The PDK used here is ASAP7 with modified .lib files: the timing, capacitance and power values were changed, while the .lef, .gds and wire RC files are unchanged. All results below are for the modified .lib, and differ from what the original PDK gives.

$ cat src/rtl/dot_product_scheduler.sv
// rtl/dot_product_scheduler.sv - round-robin scheduler sharing one dot-product engine among NUM_REQ requesters
//
// Optional feature: define DOTP_SCHED_TIMEOUT_EN to enable the WAIT-state watchdog
// (TIMEOUT_CYCLES WAIT cycles without eng_done -> sticky timeout_err, zero result).
//
// Ports:
//   clk, rst_n              clock, asynchronous active-low reset
//   req_valid[NUM_REQ]      per-requester request, held until req_ready
//   req_a, req_b            packed operands, requester i at [i*DATA_WIDTH +: DATA_WIDTH]
//   req_ready[NUM_REQ]      one-hot accept pulse (ISSUE cycle)
//   rsp_valid[NUM_REQ]      one-hot result pulse to the owning requester (RESP cycle)
//   rsp_result              result of the most recently completed job, held
//   eng_start               one-cycle engine start pulse
//   eng_a, eng_b            registered engine operands
//   eng_result, eng_done    engine result and completion flag
//   busy                    high whenever the FSM is not IDLE
//   timeout_err             sticky watchdog flag (constant 0 without the macro)

module dot_product_scheduler #(
  parameter int DATA_WIDTH     = 32,
  parameter int RESULT_WIDTH   = 16,
  parameter int NUM_REQ        = 4,
  parameter int TIMEOUT_CYCLES = 64
) (
  input  logic                          clk,
  input  logic                          rst_n,
  input  logic [NUM_REQ-1:0]            req_valid,
  input  logic [NUM_REQ*DATA_WIDTH-1:0] req_a,
  input  logic [NUM_REQ*DATA_WIDTH-1:0] req_b,
  output logic [NUM_REQ-1:0]            req_ready,
  output logic [NUM_REQ-1:0]            rsp_valid,
  output logic [RESULT_WIDTH-1:0]       rsp_result,
  output logic                          eng_start,
  output logic [DATA_WIDTH-1:0]         eng_a,
  output logic [DATA_WIDTH-1:0]         eng_b,
  input  logic [RESULT_WIDTH-1:0]       eng_result,
  input  logic                          eng_done,
  output logic                          busy,
  output logic                          timeout_err
);

  localparam int PTR_W = (NUM_REQ > 1) ? $clog2(NUM_REQ) : 1;

  typedef enum logic [1:0] {
    IDLE  = 2'd0,
    ISSUE = 2'd1,
    WAIT  = 2'd2,
    RESP  = 2'd3
  } state_t;

  state_t             state;
  logic [PTR_W-1:0]   ptr;
  logic [PTR_W-1:0]   grant;
  logic [PTR_W-1:0]   pick_idx;
  logic               pick_any;

  logic [DATA_WIDTH-1:0] a_slot [NUM_REQ];
  logic [DATA_WIDTH-1:0] b_slot [NUM_REQ];

  for (genvar i = 0; i < NUM_REQ; i++) begin : g_unpack
    assign a_slot[i] = req_a[i*DATA_WIDTH +: DATA_WIDTH];
    assign b_slot[i] = req_b[i*DATA_WIDTH +: DATA_WIDTH];
  end

  // (base + offset) mod NUM_REQ without a divider; offset is always < NUM_REQ.
  function automatic logic [PTR_W-1:0] rr_index(input logic [PTR_W-1:0] base, input int offset);
    int sum;
    sum = int'(base) + offset;
    if (sum >= NUM_REQ) sum = sum - NUM_REQ;
    return PTR_W'(sum);
  endfunction

  function automatic logic [NUM_REQ-1:0] onehot(input logic [PTR_W-1:0] idx);
    logic [NUM_REQ-1:0] v;
    v      = '0;
    v[idx] = 1'b1;
    return v;
  endfunction

  // Scan from the highest offset down so the lowest offset from ptr wins.
  always_comb begin
    pick_idx = '0;
    pick_any = 1'b0;
    for (int k = NUM_REQ - 1; k >= 0; k--) begin
      if (req_valid[rr_index(ptr, k)]) begin
        pick_idx = rr_index(ptr, k);
        pick_any = 1'b1;
      end
    end
  end

`ifdef DOTP_SCHED_TIMEOUT_EN
  localparam int CNT_W = $clog2(TIMEOUT_CYCLES + 1);
  logic [CNT_W-1:0] wait_cnt;
`else
  assign timeout_err = 1'b0;
`endif

  always_ff @(posedge clk or negedge rst_n) begin
    if (!rst_n) begin
      state       <= IDLE;
      ptr         <= '0;
      grant       <= '0;
      eng_a       <= '0;
      eng_b       <= '0;
      rsp_result  <= '0;
      req_ready   <= '0;
      rsp_valid   <= '0;
      eng_start   <= 1'b0;
      busy        <= 1'b0;
`ifdef DOTP_SCHED_TIMEOUT_EN
      wait_cnt    <= '0;
      timeout_err <= 1'b0;
`endif
    end else begin
      // Pulses are set only on the transition into the state that owns them.
      req_ready <= '0;
      rsp_valid <= '0;
      eng_start <= 1'b0;
      case (state)
        IDLE: begin
          if (pick_any) begin
            grant     <= pick_idx;
            eng_a     <= a_slot[pick_idx];
            eng_b     <= b_slot[pick_idx];
            req_ready <= onehot(pick_idx);
            eng_start <= 1'b1;
            busy      <= 1'b1;
            state     <= ISSUE;
          end
        end
        ISSUE: begin
`ifdef DOTP_SCHED_TIMEOUT_EN
          wait_cnt <= '0;
`endif
          state <= WAIT;
        end
        WAIT: begin
          if (eng_done) begin
            rsp_result <= eng_result;
            rsp_valid  <= onehot(grant);
            state      <= RESP;
          end
`ifdef DOTP_SCHED_TIMEOUT_EN
          else if (wait_cnt == CNT_W'(TIMEOUT_CYCLES - 1)) begin
            timeout_err <= 1'b1;
            rsp_result  <= '0;
            rsp_valid   <= onehot(grant);
            state       <= RESP;
          end else begin
            wait_cnt <= wait_cnt + CNT_W'(1);
          end
`endif
        end
        RESP: begin
          ptr   <= rr_index(grant, 1);
          busy  <= 1'b0;
          state <= IDLE;
        end
        default: state <= IDLE;
      endcase
    end
  end

endmodule
$ cat config.mk
export PLATFORM = asap7
export DESIGN_NAME = dot_product_scheduler
export DESIGN_NICKNAME = d
export VERILOG_FILES = /design/src/rtl/dot_product_scheduler.sv
export SDC_FILE = /design/constraint.sdc
export NUM_CORES = 1
export LEC_CHECK = 0
export BUFFER_PORTS_ARGS = -buffer_cell BUFx2_ASAP7_75t_R
export CAP_MARGIN = 20
export CORE_MARGIN = 2.5
export CORE_UTILIZATION = 40
export CORNER = TC
export CTS_CLUSTER_SIZE = 14
export DETAILED_ROUTE_END_ITERATION = 6
export GPL_TIMING_DRIVEN = 0
export PLACE_DENSITY = 0.73
export SKIP_CTS_REPAIR_TIMING = 1
export SYNTH_ARGS = -nofsm -noshare
export SYNTH_HDL_FRONTEND = slang
export SYNTH_SLANG_ARGS = --single-unit
export TC_NLDM_LIB_FILES = /design/modified/asap7sc7p5t_AO_RVT_TT_nldm_211120.lib /design/modified/asap7sc7p5t_INVBUF_RVT_TT_nldm_220122.lib /design/modified/asap7sc7p5t_OA_RVT_TT_nldm_211120.lib /design/modified/asap7sc7p5t_SIMPLE_RVT_TT_nldm_211120.lib /design/modified/asap7sc7p5t_SEQ_RVT_TT_nldm_220123.lib
$ cat constraint.sdc
# times in ps, capacitances in fF
create_clock -name clk -period 1062 [get_ports clk]
set_input_delay 53.1 -clock clk [delete_from_list [all_inputs] [get_ports clk]]
set_output_delay 53.1 -clock clk [all_outputs]
set_load 2 [all_outputs]
$ cat asap7_excerpts/config.mk
# From asap7/config.mk (excerpt)
# The design's config.mk overrides what is set with ?=.
export DONT_USE_CELLS          = *x1p*_ASAP7* *xp*_ASAP7*
export DONT_USE_CELLS          += SDF* ICG*
export IO_PLACER_H             ?= M4
export IO_PLACER_V             ?= M5
export MIN_ROUTING_LAYER       ?= M2
export MIN_CLK_ROUTING_LAYER   ?= M4
export MAX_ROUTING_LAYER       ?= M7
$ cat asap7_excerpts/tech.lef
# From asap7/lef/asap7_tech_1x_201209.lef (excerpt)
LAYER M1
  TYPE ROUTING ;
  DIRECTION VERTICAL ;
  PITCH 0.036 ;
  WIDTH 0.018 ;
END M1
LAYER M2
  TYPE ROUTING ;
  DIRECTION HORIZONTAL ;
  WIDTH 0.018 ;
  PITCH 0.045 0.036 ;
END M2
LAYER M3
  TYPE ROUTING ;
  DIRECTION VERTICAL ;
  PITCH 0.036 ;
  WIDTH 0.018 ;
END M3
LAYER M4
  TYPE ROUTING ;
  DIRECTION HORIZONTAL ;
  PITCH 0.048 ;
  WIDTH 0.024 ;
END M4
LAYER M5
  TYPE ROUTING ;
  DIRECTION VERTICAL ;
  PITCH 0.048 ;
  WIDTH 0.024 ;
END M5
LAYER M6
  TYPE ROUTING ;
  DIRECTION HORIZONTAL ;
  PITCH 0.064 ;
  WIDTH 0.032 ;
END M6
LAYER M7
  TYPE ROUTING ;
  DIRECTION VERTICAL ;
  PITCH 0.064 ;
  WIDTH 0.032 ;
  TYPE ROUTING ;
  DIRECTION VERTICAL ;
END M7
# From asap7/lef/asap7sc7p5t_28_R_1x_220121a.lef (excerpt)
SITE asap7sc7p5t
  CLASS CORE ;
  SIZE 0.054 BY 0.270 ;
END asap7sc7p5t
$ cat asap7_excerpts/setRC.tcl
# From asap7/setRC.tcl (excerpt)
# kohm/um and fF/um, for estimates until the routed wires are extracted.
set_layer_rc -layer M2 -resistance 4.62311E-02 -capacitance 1.84542E-01
set_layer_rc -layer M3 -resistance 3.63251E-02 -capacitance 1.53955E-01
set_layer_rc -layer M4 -resistance 2.03083E-02 -capacitance 1.89434E-01
set_layer_rc -layer M5 -resistance 1.93005E-02 -capacitance 1.71593E-01
set_layer_rc -layer M6 -resistance 1.18619E-02 -capacitance 1.76146E-01
set_layer_rc -layer M7 -resistance 1.25311E-02 -capacitance 1.47030E-01
set_wire_rc -signal -resistance 3.23151E-02 -capacitance 1.73323E-01
set_wire_rc -clock -resistance 5.13971E-02 -capacitance 1.44549E-01
$ cat asap7_excerpts/modified/cells.lib
/* modified .lib: these are not the original PDK's values */
/* Excerpt of the modified library that the flow read. Cells: for some kinds of gate, the type with
   the most total area after synthesis (run 1). It also covers part of the worst setup path after
   synthesis (run 1). Delay tables are given for some arcs of that path, cut to the rows and columns
   near its slews and loads. Where several tables fit an arc's edges, the slowest sets its delay;
   tables that set no delay on this path are left out. The other tables are samples, cut to their
   first index points. All files have the units and conditions of the first. Other cells, attributes
   and tables are omitted. */
/* /design/modified/asap7sc7p5t_AO_RVT_TT_nldm_211120.lib (modified) */
library (asap7sc7p5t_AO_RVT_TT_nldm_211120) {
  delay_model : table_lookup;
  capacitive_load_unit (1,ff);
  leakage_power_unit : "1pW";
  time_unit : "1ps";
  voltage_unit : "1V";
  nom_voltage : 0.7;
  lu_table_template (delay_template_7x7_x1) {
    variable_1 : input_net_transition;
    variable_2 : total_output_net_capacitance;
  }
  power_lut_template (power_template_7x7_x1) {
    variable_1 : input_transition_time;
    variable_2 : total_output_net_capacitance;
  }
  cell (AO21x1_ASAP7_75t_R) {
    area : 0.08748;
    pin (Y) {
      direction : output;
      function : "(A1 * A2) + (B)";
      timing () {
        related_pin : "B";
        timing_sense : positive_unate;
        timing_type : combinational;
        when : "(!A1 * A2)";
        cell_rise (delay_template_7x7_x1) {
          index_1 ("5, 10, 20, 40");
          index_2 ("0.72, 1.44, 2.88");
          values ( \
            "18.5644, 22.7287, 30.6104", \
            "20.9447, 25.1172, 33.0178", \
            "24.9521, 29.1372, 37.0539", \
            "30.55, 34.8015, 42.8034" \
          );
        }
      }
    }
    pin (A1) {
      direction : input;
      capacitance : 0.522663;
    }
    pin (A2) {
      direction : input;
      capacitance : 0.535819;
    }
    pin (B) {
      direction : input;
      capacitance : 0.536493;
    }
  }
  cell (AO221x1_ASAP7_75t_R) {
    area : 0.1458;
    leakage_power () {
      value : 62.6778;
    }
    pin (Y) {
      direction : output;
      function : "(A1 * A2) + (B1 * B2) + (C)";
      internal_power () {
        related_pin : "C";
        when : "(!A1 * !A2 * !B1 * !B2)";
        rise_power (power_template_7x7_x1) {
          index_1 ("5, 10");
          index_2 ("0.72, 1.44, 2.88");
          values ( \
            "0.159429, 0.16584, 0.171858", \
            "0.155599, 0.161734, 0.168176" \
          );
        }
      }
    }
    pin (A1) {
      direction : input;
      capacitance : 0.443595;
    }
    pin (A2) {
      direction : input;
      capacitance : 0.41135;
    }
    pin (B1) {
      direction : input;
      capacitance : 0.486766;
    }
    pin (B2) {
      direction : input;
      capacitance : 0.455857;
    }
    pin (C) {
      direction : input;
      capacitance : 0.452759;
    }
  }
}
/* /design/modified/asap7sc7p5t_INVBUF_RVT_TT_nldm_220122.lib (modified) */
library (asap7sc7p5t_INVBUF_RVT_TT_nldm_211120) {
  lu_table_template (delay_template_7x7_x1) {
    variable_1 : input_net_transition;
    variable_2 : total_output_net_capacitance;
  }
  cell (BUFx2_ASAP7_75t_R) {
    area : 0.0729;
    pin (Y) {
      direction : output;
      function : "A";
      timing () {
        related_pin : "A";
        timing_sense : positive_unate;
        timing_type : combinational;
        cell_rise (delay_template_7x7_x1) {
          index_1 ("10, 20, 40");
          index_2 ("5.76, 11.52");
          values ( \
            "34.3409, 48.265", \
            "38.1575, 52.0783", \
            "44.9187, 58.899" \
          );
        }
      }
    }
    pin (A) {
      direction : input;
      capacitance : 0.737305;
    }
  }
  cell (BUFx3_ASAP7_75t_R) {
    area : 0.08748;
    leakage_power () {
      value : 92.0862;
    }
    pin (Y) {
      direction : output;
      function : "A";
    }
    pin (A) {
      direction : input;
      capacitance : 0.868834;
    }
  }
  cell (INVx1_ASAP7_75t_R) {
    area : 0.04374;
    leakage_power () {
      value : 40.927;
    }
    pin (Y) {
      direction : output;
      function : "!A";
      timing () {
        related_pin : "A";
        timing_sense : negative_unate;
        timing_type : combinational;
        cell_rise (delay_template_7x7_x1) {
          index_1 ("80, 160, 320");
          index_2 ("1.44, 2.88, 5.76");
          values ( \
            "40.2163, 55.3992, 77.677", \
            "54.7757, 75.8772, 106.922", \
            "74.4209, 103.33, 147.078" \
          );
        }
      }
    }
    pin (A) {
      direction : input;
      capacitance : 0.781109;
    }
  }
}
/* /design/modified/asap7sc7p5t_OA_RVT_TT_nldm_211120.lib (modified) */
library (asap7sc7p5t_OA_RVT_TT_nldm_211120) {
  lu_table_template (delay_template_7x7_x1) {
    variable_1 : input_net_transition;
    variable_2 : total_output_net_capacitance;
  }
  power_lut_template (power_template_7x7_x1) {
    variable_1 : input_transition_time;
    variable_2 : total_output_net_capacitance;
  }
  cell (OA211x2_ASAP7_75t_R) {
    area : 0.11664;
    leakage_power () {
      value : 88.7298;
    }
    pin (Y) {
      direction : output;
      function : "(A1 * B * C) + (A2 * B * C)";
      timing () {
        related_pin : "A1";
        timing_sense : positive_unate;
        timing_type : combinational;
        cell_rise (delay_template_7x7_x1) {
          index_1 ("5, 10, 20");
          index_2 ("1.44, 2.88, 5.76");
          values ( \
            "37.2504, 43.1786, 53.0763", \
            "39.2455, 45.1811, 55.0672", \
            "43.628, 49.5422, 59.3991" \
          );
        }
      }
      internal_power () {
        related_pin : "C";
        when : "(!A1 * A2 * B)";
        rise_power (power_template_7x7_x1) {
          index_1 ("5, 10");
          index_2 ("1.44, 2.88");
          values ( \
            "0.197047, 0.20352", \
            "0.194983, 0.201601" \
          );
        }
      }
    }
    pin (A1) {
      direction : input;
      capacitance : 0.614996;
    }
    pin (A2) {
      direction : input;
      capacitance : 0.651304;
    }
    pin (B) {
      direction : input;
      capacitance : 0.496203;
    }
    pin (C) {
      direction : input;
      capacitance : 0.509612;
    }
  }
}
/* /design/modified/asap7sc7p5t_SIMPLE_RVT_TT_nldm_211120.lib (modified) */
library (asap7sc7p5t_SIMPLE_RVT_TT_nldm_211120) {
  lu_table_template (delay_template_7x7_x1) {
    variable_1 : input_net_transition;
    variable_2 : total_output_net_capacitance;
  }
  cell (AND2x2_ASAP7_75t_R) {
    area : 0.08748;
    leakage_power () {
      value : 118.331;
    }
    pin (Y) {
      direction : output;
      function : "(A * B)";
      timing () {
        related_pin : "B";
        timing_sense : positive_unate;
        timing_type : combinational;
        cell_rise (delay_template_7x7_x1) {
          index_1 ("20, 40");
          index_2 ("1.44, 2.88");
          values ( \
            "37.5806, 43.1635", \
            "45.5295, 51.249" \
          );
        }
      }
    }
    pin (A) {
      direction : input;
      capacitance : 0.546158;
    }
    pin (B) {
      direction : input;
      capacitance : 0.594744;
    }
  }
  cell (NAND2x1_ASAP7_75t_R) {
    area : 0.08748;
    leakage_power () {
      value : 52.9166;
    }
    pin (Y) {
      direction : output;
      function : "(!A) + (!B)";
      timing () {
        related_pin : "A";
        timing_sense : negative_unate;
        timing_type : combinational;
        cell_rise (delay_template_7x7_x1) {
          index_1 ("5, 10");
          index_2 ("0.72, 1.44");
          values ( \
            "13.8015, 17.7439", \
            "16.083, 20.1548" \
          );
        }
      }
    }
    pin (A) {
      direction : input;
      capacitance : 0.970379;
    }
    pin (B) {
      direction : input;
      capacitance : 0.970524;
    }
  }
  cell (NOR2x1_ASAP7_75t_R) {
    area : 0.08748;
    leakage_power () {
      value : 68.9328;
    }
    pin (Y) {
      direction : output;
      function : "(!A * !B)";
      timing () {
        related_pin : "A";
        timing_sense : negative_unate;
        timing_type : combinational;
        cell_rise (delay_template_7x7_x1) {
          index_1 ("5, 10");
          index_2 ("0.72, 1.44");
          values ( \
            "11.5852, 15.0874", \
            "13.4621, 16.9919" \
          );
        }
      }
    }
    pin (A) {
      direction : input;
      capacitance : 0.991346;
    }
    pin (B) {
      direction : input;
      capacitance : 1.00701;
    }
  }
  cell (OR2x2_ASAP7_75t_R) {
    area : 0.08748;
    leakage_power () {
      value : 121.651;
    }
    pin (Y) {
      direction : output;
      function : "(A) + (B)";
      timing () {
        related_pin : "A";
        timing_sense : positive_unate;
        timing_type : combinational;
        cell_rise (delay_template_7x7_x1) {
          index_1 ("5, 10");
          index_2 ("1.44, 2.88");
          values ( \
            "24.484, 28.9485", \
            "26.8186, 31.3042" \
          );
        }
      }
    }
    pin (A) {
      direction : input;
      capacitance : 0.597926;
    }
    pin (B) {
      direction : input;
      capacitance : 0.614502;
    }
  }
  cell (TIEHIx1_ASAP7_75t_R) {
    area : 0.04374;
    leakage_power () {
      value : 0.499795;
    }
    pin (H) {
      direction : output;
      function : "1";
    }
  }
  cell (XOR2x2_ASAP7_75t_R) {
    area : 0.16038;
    leakage_power () {
      value : 143.577;
    }
    pin (Y) {
      direction : output;
      function : "(A * !B) + (!A * B)";
      timing () {
        related_pin : "A";
        timing_sense : positive_unate;
        timing_type : combinational;
        when : "!B";
        cell_rise (delay_template_7x7_x1) {
          index_1 ("5, 10");
          index_2 ("1.44, 2.88");
          values ( \
            "28.6687, 33.5308", \
            "30.17, 35.0287" \
          );
        }
      }
    }
    pin (A) {
      direction : input;
      capacitance : 1.0958;
    }
    pin (B) {
      direction : input;
      capacitance : 1.15672;
    }
  }
}
/* /design/modified/asap7sc7p5t_SEQ_RVT_TT_nldm_220123.lib (modified) */
library (asap7sc7p5t_SEQ_RVT_TT_nldm_220123) {
  lu_table_template (delay_template_7x7) {
    variable_1 : input_net_transition;
    variable_2 : total_output_net_capacitance;
  }
  power_lut_template (passive_power_template_7x1) {
    variable_1 : input_transition_time;
  }
  cell (DFFASRHQNx1_ASAP7_75t_R) {
    area : 0.37908;
    leakage_power () {
      value : 233.73;
    }
    pin (QN) {
      direction : output;
      function : "IQN";
      timing () {
        related_pin : "CLK";
        timing_sense : non_unate;
        timing_type : rising_edge;
        cell_fall (delay_template_7x7) {
          index_1 ("5, 10, 20");
          index_2 ("2.88, 5.76, 11.52, 23.04");
          values ( \
            "119.645, 143.549, 182.023, 251.046", \
            "122.723, 146.627, 185.109, 254.125", \
            "128.705, 152.613, 191.099, 260.117" \
          );
        }
      }
    }
    pin (CLK) {
      direction : input;
      capacitance : 0.546221;
      internal_power () {
        when : "(!D * !RESETN * !SETN * !QN)";
        rise_power (passive_power_template_7x1) {
          index_1 ("5, 10, 20");
          values ( \
            "0.234972, 0.232415, 0.228121" \
          );
        }
      }
    }
    pin (D) {
      direction : input;
      capacitance : 0.662781;
    }
    pin (RESETN) {
      direction : input;
      capacitance : 0.872952;
    }
    pin (SETN) {
      direction : input;
      capacitance : 1.27375;
    }
    ff (IQN,IQNN) {
      clear : "!SETN";
      clocked_on : "CLK";
      next_state : "!D";
      preset : "!RESETN";
    }
  }
}
# results with the modified .lib
# After elaboration in Yosys (flattened, before gate mapping)
# Cells that the tools add are included.
# word_totals
regBits	96
latchBits	0
mem_bits_rw	0
romBits	0
in_bits	279
out_inout_bits	91
word_cells	89
memories	0
# op_classes
n_addsub	9
n_mul	0
div_mod_pow	0
magnitude_cmp	14
eq_ne	5
n_shift	0
n_mux	42
bitwise	1
n_reduce_logical	8
# op_table
op	n
$bmux 32 s2	2
$mux 32	4
$mux 2	11
$lt 2x3->1 const B	6
$mux 4	4
$ge 3x3->1 const B	5
$mux 1	13
$sub 2x1->2 const B	5
$bmux 1 s2	4
$pmux 2 s4	1
$reduce_and 2->1	4
$add 2x1->3 const B	2
$add 2x2->3 const B	2
$demux 1 s2	2
$eq 2x2->1 const B	2
$ge 2x1->1 const B	2
$ne 2x2->1 const B	2
$ge 2x3->1 const B	1
$not 2->3	1
$eq 2x1->1 const B	1
$logic_and 1x1->1	2
$logic_not 2->1	1
$pmux 1 s2	1
$reduce_bool 2->1	1

# Logic depth before layout (Yosys ltp)
# Gate-level depths: netlist (run 1).
# depth
depth_word	15
ltp_mapped	8
mapped_depth_nobuf	5

# Worst setup path before layout (run 1)
# Ideal clock, no wire load.
# synth_path
path_kind	register -> register
startpoint	register state[1]
endpoint	register rsp_result[11]
setup_ps	42.8
arrival_ps	405.4
required_ps	1019.2
slack_ps	613.8
stages_incl_launch_ff	7
n_path_buf	2
period_less_slack_ps	448.2
path_cell_list	DFFASRHQNx1 INVx1 AND3x1 BUFx2 BUFx2 AND2x2 AO21x1
# synth_between
elab_chain_len	2
# synth_rtl
element	line	rtl
start, declared	51	state_t state;
start signal, assigned	101	state <= IDLE;
start signal, assigned	129	state <= ISSUE;
start signal, assigned	136	state <= WAIT;
$eq 2x2->1	120	case (state)
$reduce_and 2->1 (no line)	-	
end signal, assigned	140	rsp_result <= eng_result;
end, declared	32	output logic [RESULT_WIDTH-1:0] rsp_result,
# No other way between the ends.
# A chain may end at the register's enable or synchronous reset.

# Final worst setup path (run 1)
# layout_path
startpoint	register state[0]
endpoint	register eng_a[22]
# layout_between
elab_chain_len	2
# layout_rtl
element	line	rtl
$logic_not 2->1	120	
$reduce_and 2->1 (no line)	-	
end signal, assigned	124	eng_a <= a_slot[pick_idx];
end, declared	34	output logic [DATA_WIDTH-1:0] eng_a,
# No other way between the ends.

# The excerpt's cells in the synthesized netlist (run 1)
# synth_cells_by_type
cell_type	n	area_um2
DFFASRHQNx1	96	36.392
OA211x2	133	15.513
AO221x1	65	9.477
INVx1	96	4.199
BUFx3	28	2.449
BUFx2	32	2.333
AO21x1	22	1.925
AND2x2	16	1.400
OR2x2	5	0.437
NAND2x1	4	0.350
XOR2x2	2	0.321
NOR2x1	1	0.087
TIEHIx1	1	0.044
types not in the excerpt (20)	180	22.905
total	681	97.832

# Worst setup path after synthesis (run 1), arc by arc
# Ideal clock, no wire load.
# synth_path_start
path_kind	register -> register
launch_clk_at_ps	0.0
# synth_path_arcs
cell_type	pins	edge_in_out	input_transition_ps	load_cap_fF	cell_delay_ps
DFFASRHQNx1	CLK -> QN	rise -> fall	0.0	7.06	149.2
INVx1	A -> Y	fall -> rise	114.8	1.93	52.6
AND3x1	A -> Y	rise -> rise	62.0	0.74	54.1
BUFx2	A -> Y	rise -> rise	23.8	6.09	40.2
BUFx2	A -> Y	rise -> rise	36.8	6.46	45.5
AND2x2	B -> Y	rise -> rise	39.1	0.53	41.6
AO21x1	B -> Y	rise -> rise	13.9	0.66	22.2
# synth_capture
arrival_ps	405.4
required_ps	1019.2
slack_ps	613.8

# results with the modified .lib
==> metrics.cfg, run 1 <==
[power]
clockPowerShare_pct=10.0
switching_power_mw=0.3564
netSwitchingFraction_pct=38.73
seqPwrFrac_pct=20.1
p_int_mw=0.5638
leakagePower_nw=59.22
pwr-share-comb_pct=69.9
powerDensity_mw_per_mm2=6620
ir_drop_v=0.002096

[floorplanning]
dieWidth_um=20.64
core-area_um2=239.3
dieArea_um2=426.0
ios=370
die_h_um=20.64
fp-row-count=57
initial_core_util_pct=40.87

[clock_tree]
clk_path_buf_depth=2
clock-sinks=96
tritoncts=built
htree_levels=3
numCtsBuffers=9
root_buffer=BUFx4
worstSkewPairLatency_ps=95
cts.clk_slew.worst_paths_ps=54

[timing]
setup_ws_ps=539.2
totalNegativeSetupSlack_ps=0
rsz0062_at_grt=no
finalHoldViolCount=0
min_period_over_period_pct=49.23
relSlewSlack_pct=27.46
min_period_ps=522.8
tightest_slew_ps=232.1
fmax_mhz=1913
setup_viol=0
skew_ps=10.35
report.final.slew_viol_count=0

[worst_setup_path]
cp.required_ps=1131
reg2reg_slack_ps=539
critical-path-top-delay-family=flip-flops
critPathLaunchType=flop
endpoint=eng_a[22]
cp_num_buf_inv=3
path_class=reg -> reg
crit_fanout=10
r2r_end=eng_a[22]
path_common_cell=BUFx2
critical_path_depth=6
path_cells=NAND3x2 > BUFx2 > BUFx2 > AO221x1 > BUFx2 > OA22x2
slowest_delay_ps=188
startpoint=state[0]
r2r_cells=6
cp.arrival_ps=592
cp_slowest_cell=DFFASRHQNx1
end_kind=flop
r2r_start=state[0]

[yosys]
synth_cell_types=33
ys_seq_area_share_pct=37.20
synth_cells=681
synthArstFlopShare_pct=100.0
ys_ff_latch=96
synthFlopType=DFFASRHQNx1
yosys_warnings=1
syn_area_um2=97.83
avgSynthCellArea_um2=0.1437

[routing]
via_count=9923
vias_per_cell=7.558
ant_nets=0
drt_wl_total_um=3960
wl_per_cell_um=3.016
drt-pass1-iter-count=4
drc=0
dr.first_iter.drc_count=453

[placed_design]
dpl.hpwl_um=3140
port_buffers=367
dp_cells=1259
dpl_worst_slack_ps=567.9
finalWeightedCongestion=0.5533

[global_route]
grt_max_degree=38
grt_util_m2_pct=20.28
grt.m4_usage_pct=6.212
m3_usage_pct=17.27
grt_pass1_vias=8860
track_usage_pct=10.46
grt_pass1_wl_um=5478
grt_overflow_total=0
grt-busiest-layer=M2

[layout]
fin_cells=1313
n_antenna_cell=0
area_growth_pct=42.10
num-nets-final=1473
drive_above_1_share_pct=66.72
fill_cells=1354

[run_status]
status=complete, no violations

[hold_path]
hold_path_class=in -> reg

[job]
maxCapViolCount=0

-- worst min-delay path, stage by stage --
cell	delay, ps
BUFx2	19
NAND3x1	29
AO21x1	39
-- placed cells by master (no fill, tap or decap), types with 2 or more instances in the layout --
cell type,synthesis,layout
CKINVDCx5p33,0,2
BUFx24,0,2
TIEHIx1,1,96
INVx4,2,2
AND3x1,7,7
BUFx6f,10,10
BUFx12f,6,6
OA211x2,133,133
BUFx3,28,28
NAND2x2,2,2
OA21x2,71,71
BUFx4f,2,2
AO21x1,22,22
OR2x2,5,5
NAND2x1,4,4
OA22x2,64,64
AO221x1,65,65
OAI21x1,4,4
CKINVDCx10,0,3
INVx1,96,96
AND2x2,16,16
XOR2x2,2,2
DFFASRHQNx1,96,96
AO32x1,2,2
BUFx2,32,436
BUFx4,1,11
-- area by class of cell --
class,count,area [µm²],share of cell area (%)
Sequential cell,96,36.39,26.18
Multi-Input combinational cell,404,48.62,34.98
Tap cell,114,3.324,2.391
Buffer,79,8.150,5.863
Clock buffer,9,0.9185,0.6607
Inverter,100,4.578,3.293
Tie cell,97,4.243,3.052
Timing Repair Buffer,407,30.43,21.89
Clock inverter,7,2.362,1.699
-- power groups by stage --
| stage | logic [mW] | registers [mW] | clock network (mW) |
|---|---|---|---|
| 2_1_floorplan | 0.467 | 0.187 | 0 |
| 3_3_place_gp | 0.633 | 0.189 | 0 |
| 3_5_place_dp | 0.639 | 0.189 | 0 |
| 4_1_cts | 0.641 | 0.185 | 0.0934 |
| 5_1_grt | 0.666 | 0.188 | 0.0968 |
| 6_report | 0.643 | 0.185 | 0.0923 |
-- Yosys cell counts, types with 2 or more instances --
| library cell | n | area share, % |
|---|---|---|
| NAND2x2 | 2 | 0.30 |
| OA211x2 | 133 | 16 |
| AND3x1 | 7 | 0.63 |
| BUFx3 | 28 | 2.5 |
| BUFx2 | 32 | 2.4 |
| DFFASRHQNx1 | 96 | 37 |
| INVx1 | 96 | 4.3 |
| OA22x2 | 64 | 9.5 |
| INVx4 | 2 | 0.18 |
| AO32x1 | 2 | 0.24 |
| OA21x2 | 71 | 7.4 |
| XOR2x2 | 2 | 0.33 |
| BUFx4f | 2 | 0.24 |
| BUFx6f | 10 | 1.5 |
| AO221x1 | 65 | 9.7 |
| NAND2x1 | 4 | 0.36 |
| OAI21x1 | 4 | 0.48 |
| AO21x1 | 22 | 2.0 |
| AND2x2 | 16 | 1.4 |
| OR2x2 | 5 | 0.45 |
| BUFx12f | 6 | 1.6 |
-- metal layers --
layer  vias to the layer above  routed length (µm)
M1                        3500                   -
M2                        5191                1223
M3                         955                1566
M4                         269                 639
M5                           6                 525
M6                           2                   4
M7                           -                   0
-- metrics by stage --
step	hold slack (ps)	utilization, %	total power [mW]	instance area (µm²)
after global routing	0.07158	58.08	0.9507	139.0
after floorplan	15.43	-	0.6539	102.0
after global placement	108.4	55.18	0.8222	132.1
after detailed placement	56.69	55.56	0.8280	133.0
after CTS	-67.60	56.93	0.9192	136.3
final	0.8872	58.08	0.9202	139.0
-- registers in the layout, summed over array words and instances (netlist names) --
register,count
eng_b,32
eng_a,32
rsp_valid,4
grant,2
ptr,2
busy,1
rsp_result,16
eng_start,1
req_ready,4
state,2
-- cells by family (layout without fill, tap and decap cells) --
logic type	count (synthesis)	in the layout	synth area share, %
AO/OA/AOI/OAI	363	363	45.47
XOR/XNOR	2	2	0.3279
buffers and inverters	179	602	13.01
flip-flops	96	96	37.20
other	2	97	0.08942
AND/OR/NAND/NOR	39	39	3.905
-- worst min-delay path by stage --
stage / from / end / slack [ps] / cells after the start
floorplan: rst_n / busy / 15 / 0
global placement: eng_result[7] / rsp_result[7] / 108 / 3
detailed placement: rst_n / rsp_result[5] / 57 / 1
CTS: rst_n / rsp_result[5] / -68 / 1
global route: req_b[102] / eng_b[6] / 0.07 / 3
finish: eng_done / rsp_result[0] / 0.9 / 3
No activity file was read; power rests on OpenSTA's default activity.
==> run 2: changes to the inputs <==
PLACE_DENSITY = 0.75   (was 0.73)
clock period = 420 ps   (was 1062 ps; I/O delays follow)
# results with the modified .lib
==> run 2 against run 1 <==
Net effect: the flow now finishes with violations (hold timing, setup timing); sequential cell count unchanged; total power rose to 2.7 times the previous value; clock power increased to 2.8 times the previous value; largest power group unchanged; non-clock buffer count is 236 higher; worst setup slack lost 580 ps; first-iteration DRC count up 0.22%; via count up 14%.
==> metrics.cfg, run 2 (synthesis gave the netlist of run 1 again) <==
[clock_tree]
numCtsBuffers=9  ; unchanged
htree_levels=3  ; unchanged
root_buffer=BUFx4
worstSkewPairLatency_ps=92  ; -3 ps
tritoncts=built
cts.clk_slew.worst_paths_ps=49  ; -5 ps
clock-sinks=96  ; unchanged
clk_path_buf_depth=2  ; unchanged

[timing]
finalHoldViolCount=21  ; +21
totalNegativeSetupSlack_ps=-2027  ; -2027 ps
min_period_ps=461.7  ; -61.14 ps
fmax_mhz=2166  ; +13%
tightest_slew_ps=164.1  ; -68.04 ps
skew_ps=7.775  ; -2.572 ps
holdWs_ps=-19.72  ; -20.61 ps
rsz0062_at_grt=yes
setup_ws_ps=-41.71  ; -580.9 ps
report.final.slew_viol_count=0  ; unchanged
setup_viol=64  ; +64
relSlewSlack_pct=48.72  ; +21 points
min_period_over_period_pct=109.9  ; +61 points

[routing]
dr_wl_m3_um=1844  ; +18%
vias_per_cell=7.276  ; -3.7%
drc=0  ; unchanged
via_count=11270  ; +14%
wl_per_cell_um=2.771  ; -8.1%
drt_wl_total_um=4292  ; +8.4%
drt-pass1-iter-count=4  ; unchanged
dr.first_iter.drc_count=454  ; +0.22%
dr_wl_m4_um=665  ; +4.1%
ant_nets=0  ; unchanged
wl_m2_um=1292  ; +5.6%

[layout]
final_common_cell=BUFx2
final_cell_mix=BUFx2 (647), OA211x2 (133), INVx1 (96), DFFASRHQNx1 (96), TIEHIx1 (96)
seqCellArea_um2=36.39  ; unchanged
drive_above_1_share_pct=72.26  ; +5.5 points
n_antenna_cell=0  ; unchanged
num-nets-final=1709  ; +16%
fin_cells=1549  ; +18%
fill_cells=1224  ; -9.6%
area_growth_pct=60.40
largest_registers=eng_a x32, eng_b x32, rsp_result x16
multi_input_area_um2=48.68  ; +0.12%

[placed_design]
finalWeightedCongestion=0.5765  ; +4.2%
dpl.hpwl_um=3121  ; -0.61%
dpl_worst_slack_ps=-62.45  ; -630.3 ps
dp_cells=1259  ; unchanged
port_buffers=367  ; unchanged

[global_route]
grt_pass1_wl_um=5454  ; -0.44%
grt_max_degree=38  ; unchanged
track_usage_pct=10.40  ; -0.062 points
grt_pass1_vias=8732  ; -1.4%
grt_overflow_total=0  ; unchanged

[worst_setup_path]
crit_fanout=10  ; unchanged
critPathLaunchType=flop
end_kind=flop
cp.arrival_ps=526  ; -66 ps
path_cells=BUFx6f > NAND2x2 > OA211x2 > BUFx12f > BUFx12f > OA211x2 > OA21x2 > OA22x2
cp.required_ps=484  ; -647 ps
path_class=reg -> reg
slowest_delay_ps=128  ; -60 ps
cp_slowest_cell=DFFASRHQNx1

[floorplanning]
ios=370  ; unchanged
dieArea_um2=426.0  ; unchanged
die_h_um=20.64  ; unchanged
fp-row-count=57  ; unchanged
initial_core_util_pct=40.87  ; unchanged
core-area_um2=239.3  ; unchanged
dieWidth_um=20.64  ; unchanged

[hold_path]
hold_path_class=in -> reg

[job]
maxCapViolCount=0  ; unchanged

[power]
leakagePower_nw=67.80  ; +14%
powerDensity_mw_per_mm2=15830  ; +140%
ir_drop_v=0.005606  ; +170%

[run_status]
violations=hold timing, setup timing
status=finished with violations

run 2: layout make-up:
class                           instances  area share, %
Clock inverter                          6         0.9756
Clock buffer                           10         0.8641
Multi-Input combinational cell        404          31.02
Buffer                                 79          5.603
Sequential cell                        96          23.19
Inverter                              100          2.917
Timing Repair Buffer                  643          30.60
Tap cell                              114          2.118
Tie cell                               97          2.704
run 2: report_power, final:
part	leakage, nW	switching [mW]	total, mW	internal, mW
sequential	13.9	0.0503	0.460	0.409
combinational	52.3	0.741	1.77	1.03
clock	1.62	0.136	0.257	0.121
total	67.8	0.927	2.48	1.56
run 2: path summary, 6_finish.rpt:
path	startpoint	end	slack (ps)	cells after the start
max	ptr[0]	eng_a[0]	-42	8
min	req_a[85]	eng_a[21]	-20	3
max reg2reg	ptr[0]	eng_a[0]	-42	8
min reg2reg	rsp_result[12]	rsp_result[12]	123	2
max in group asynchronous	rst_n	eng_a[12]	264	6
min in group asynchronous	rst_n	rsp_result[5]	7	5
run 2: worst max-delay path: cells and delay by family (launching register included):
kind                   cells  cell delay (ps)
AND/OR/NAND/NOR            1               24
flip-flops                 1              128
AO/OA/AOI/OAI              4              167
buffers and inverters      3              107
run 2: per-layer routing:
metal	track usage (%)	share of wire [%]
M2	20.26	30
M3	17.60	43
M4	5.761	15
M5	8.364	11
M6	0	0
M7	0	0
run 2: per-stage QoR:
stage          instance area, µm²  total power, mW  utilization, %  hold slack, ps
2_1_floorplan               102.3            1.666               -          -16.67
3_3_place_gp                132.4            2.094           55.31           76.10
3_5_place_dp                133.3            2.106           55.69           25.79
4_1_cts                     136.2            2.360           56.90          -95.06
5_1_grt                     156.9            2.555           65.56          -24.38
6_report                    156.9            2.485           65.56          -19.72
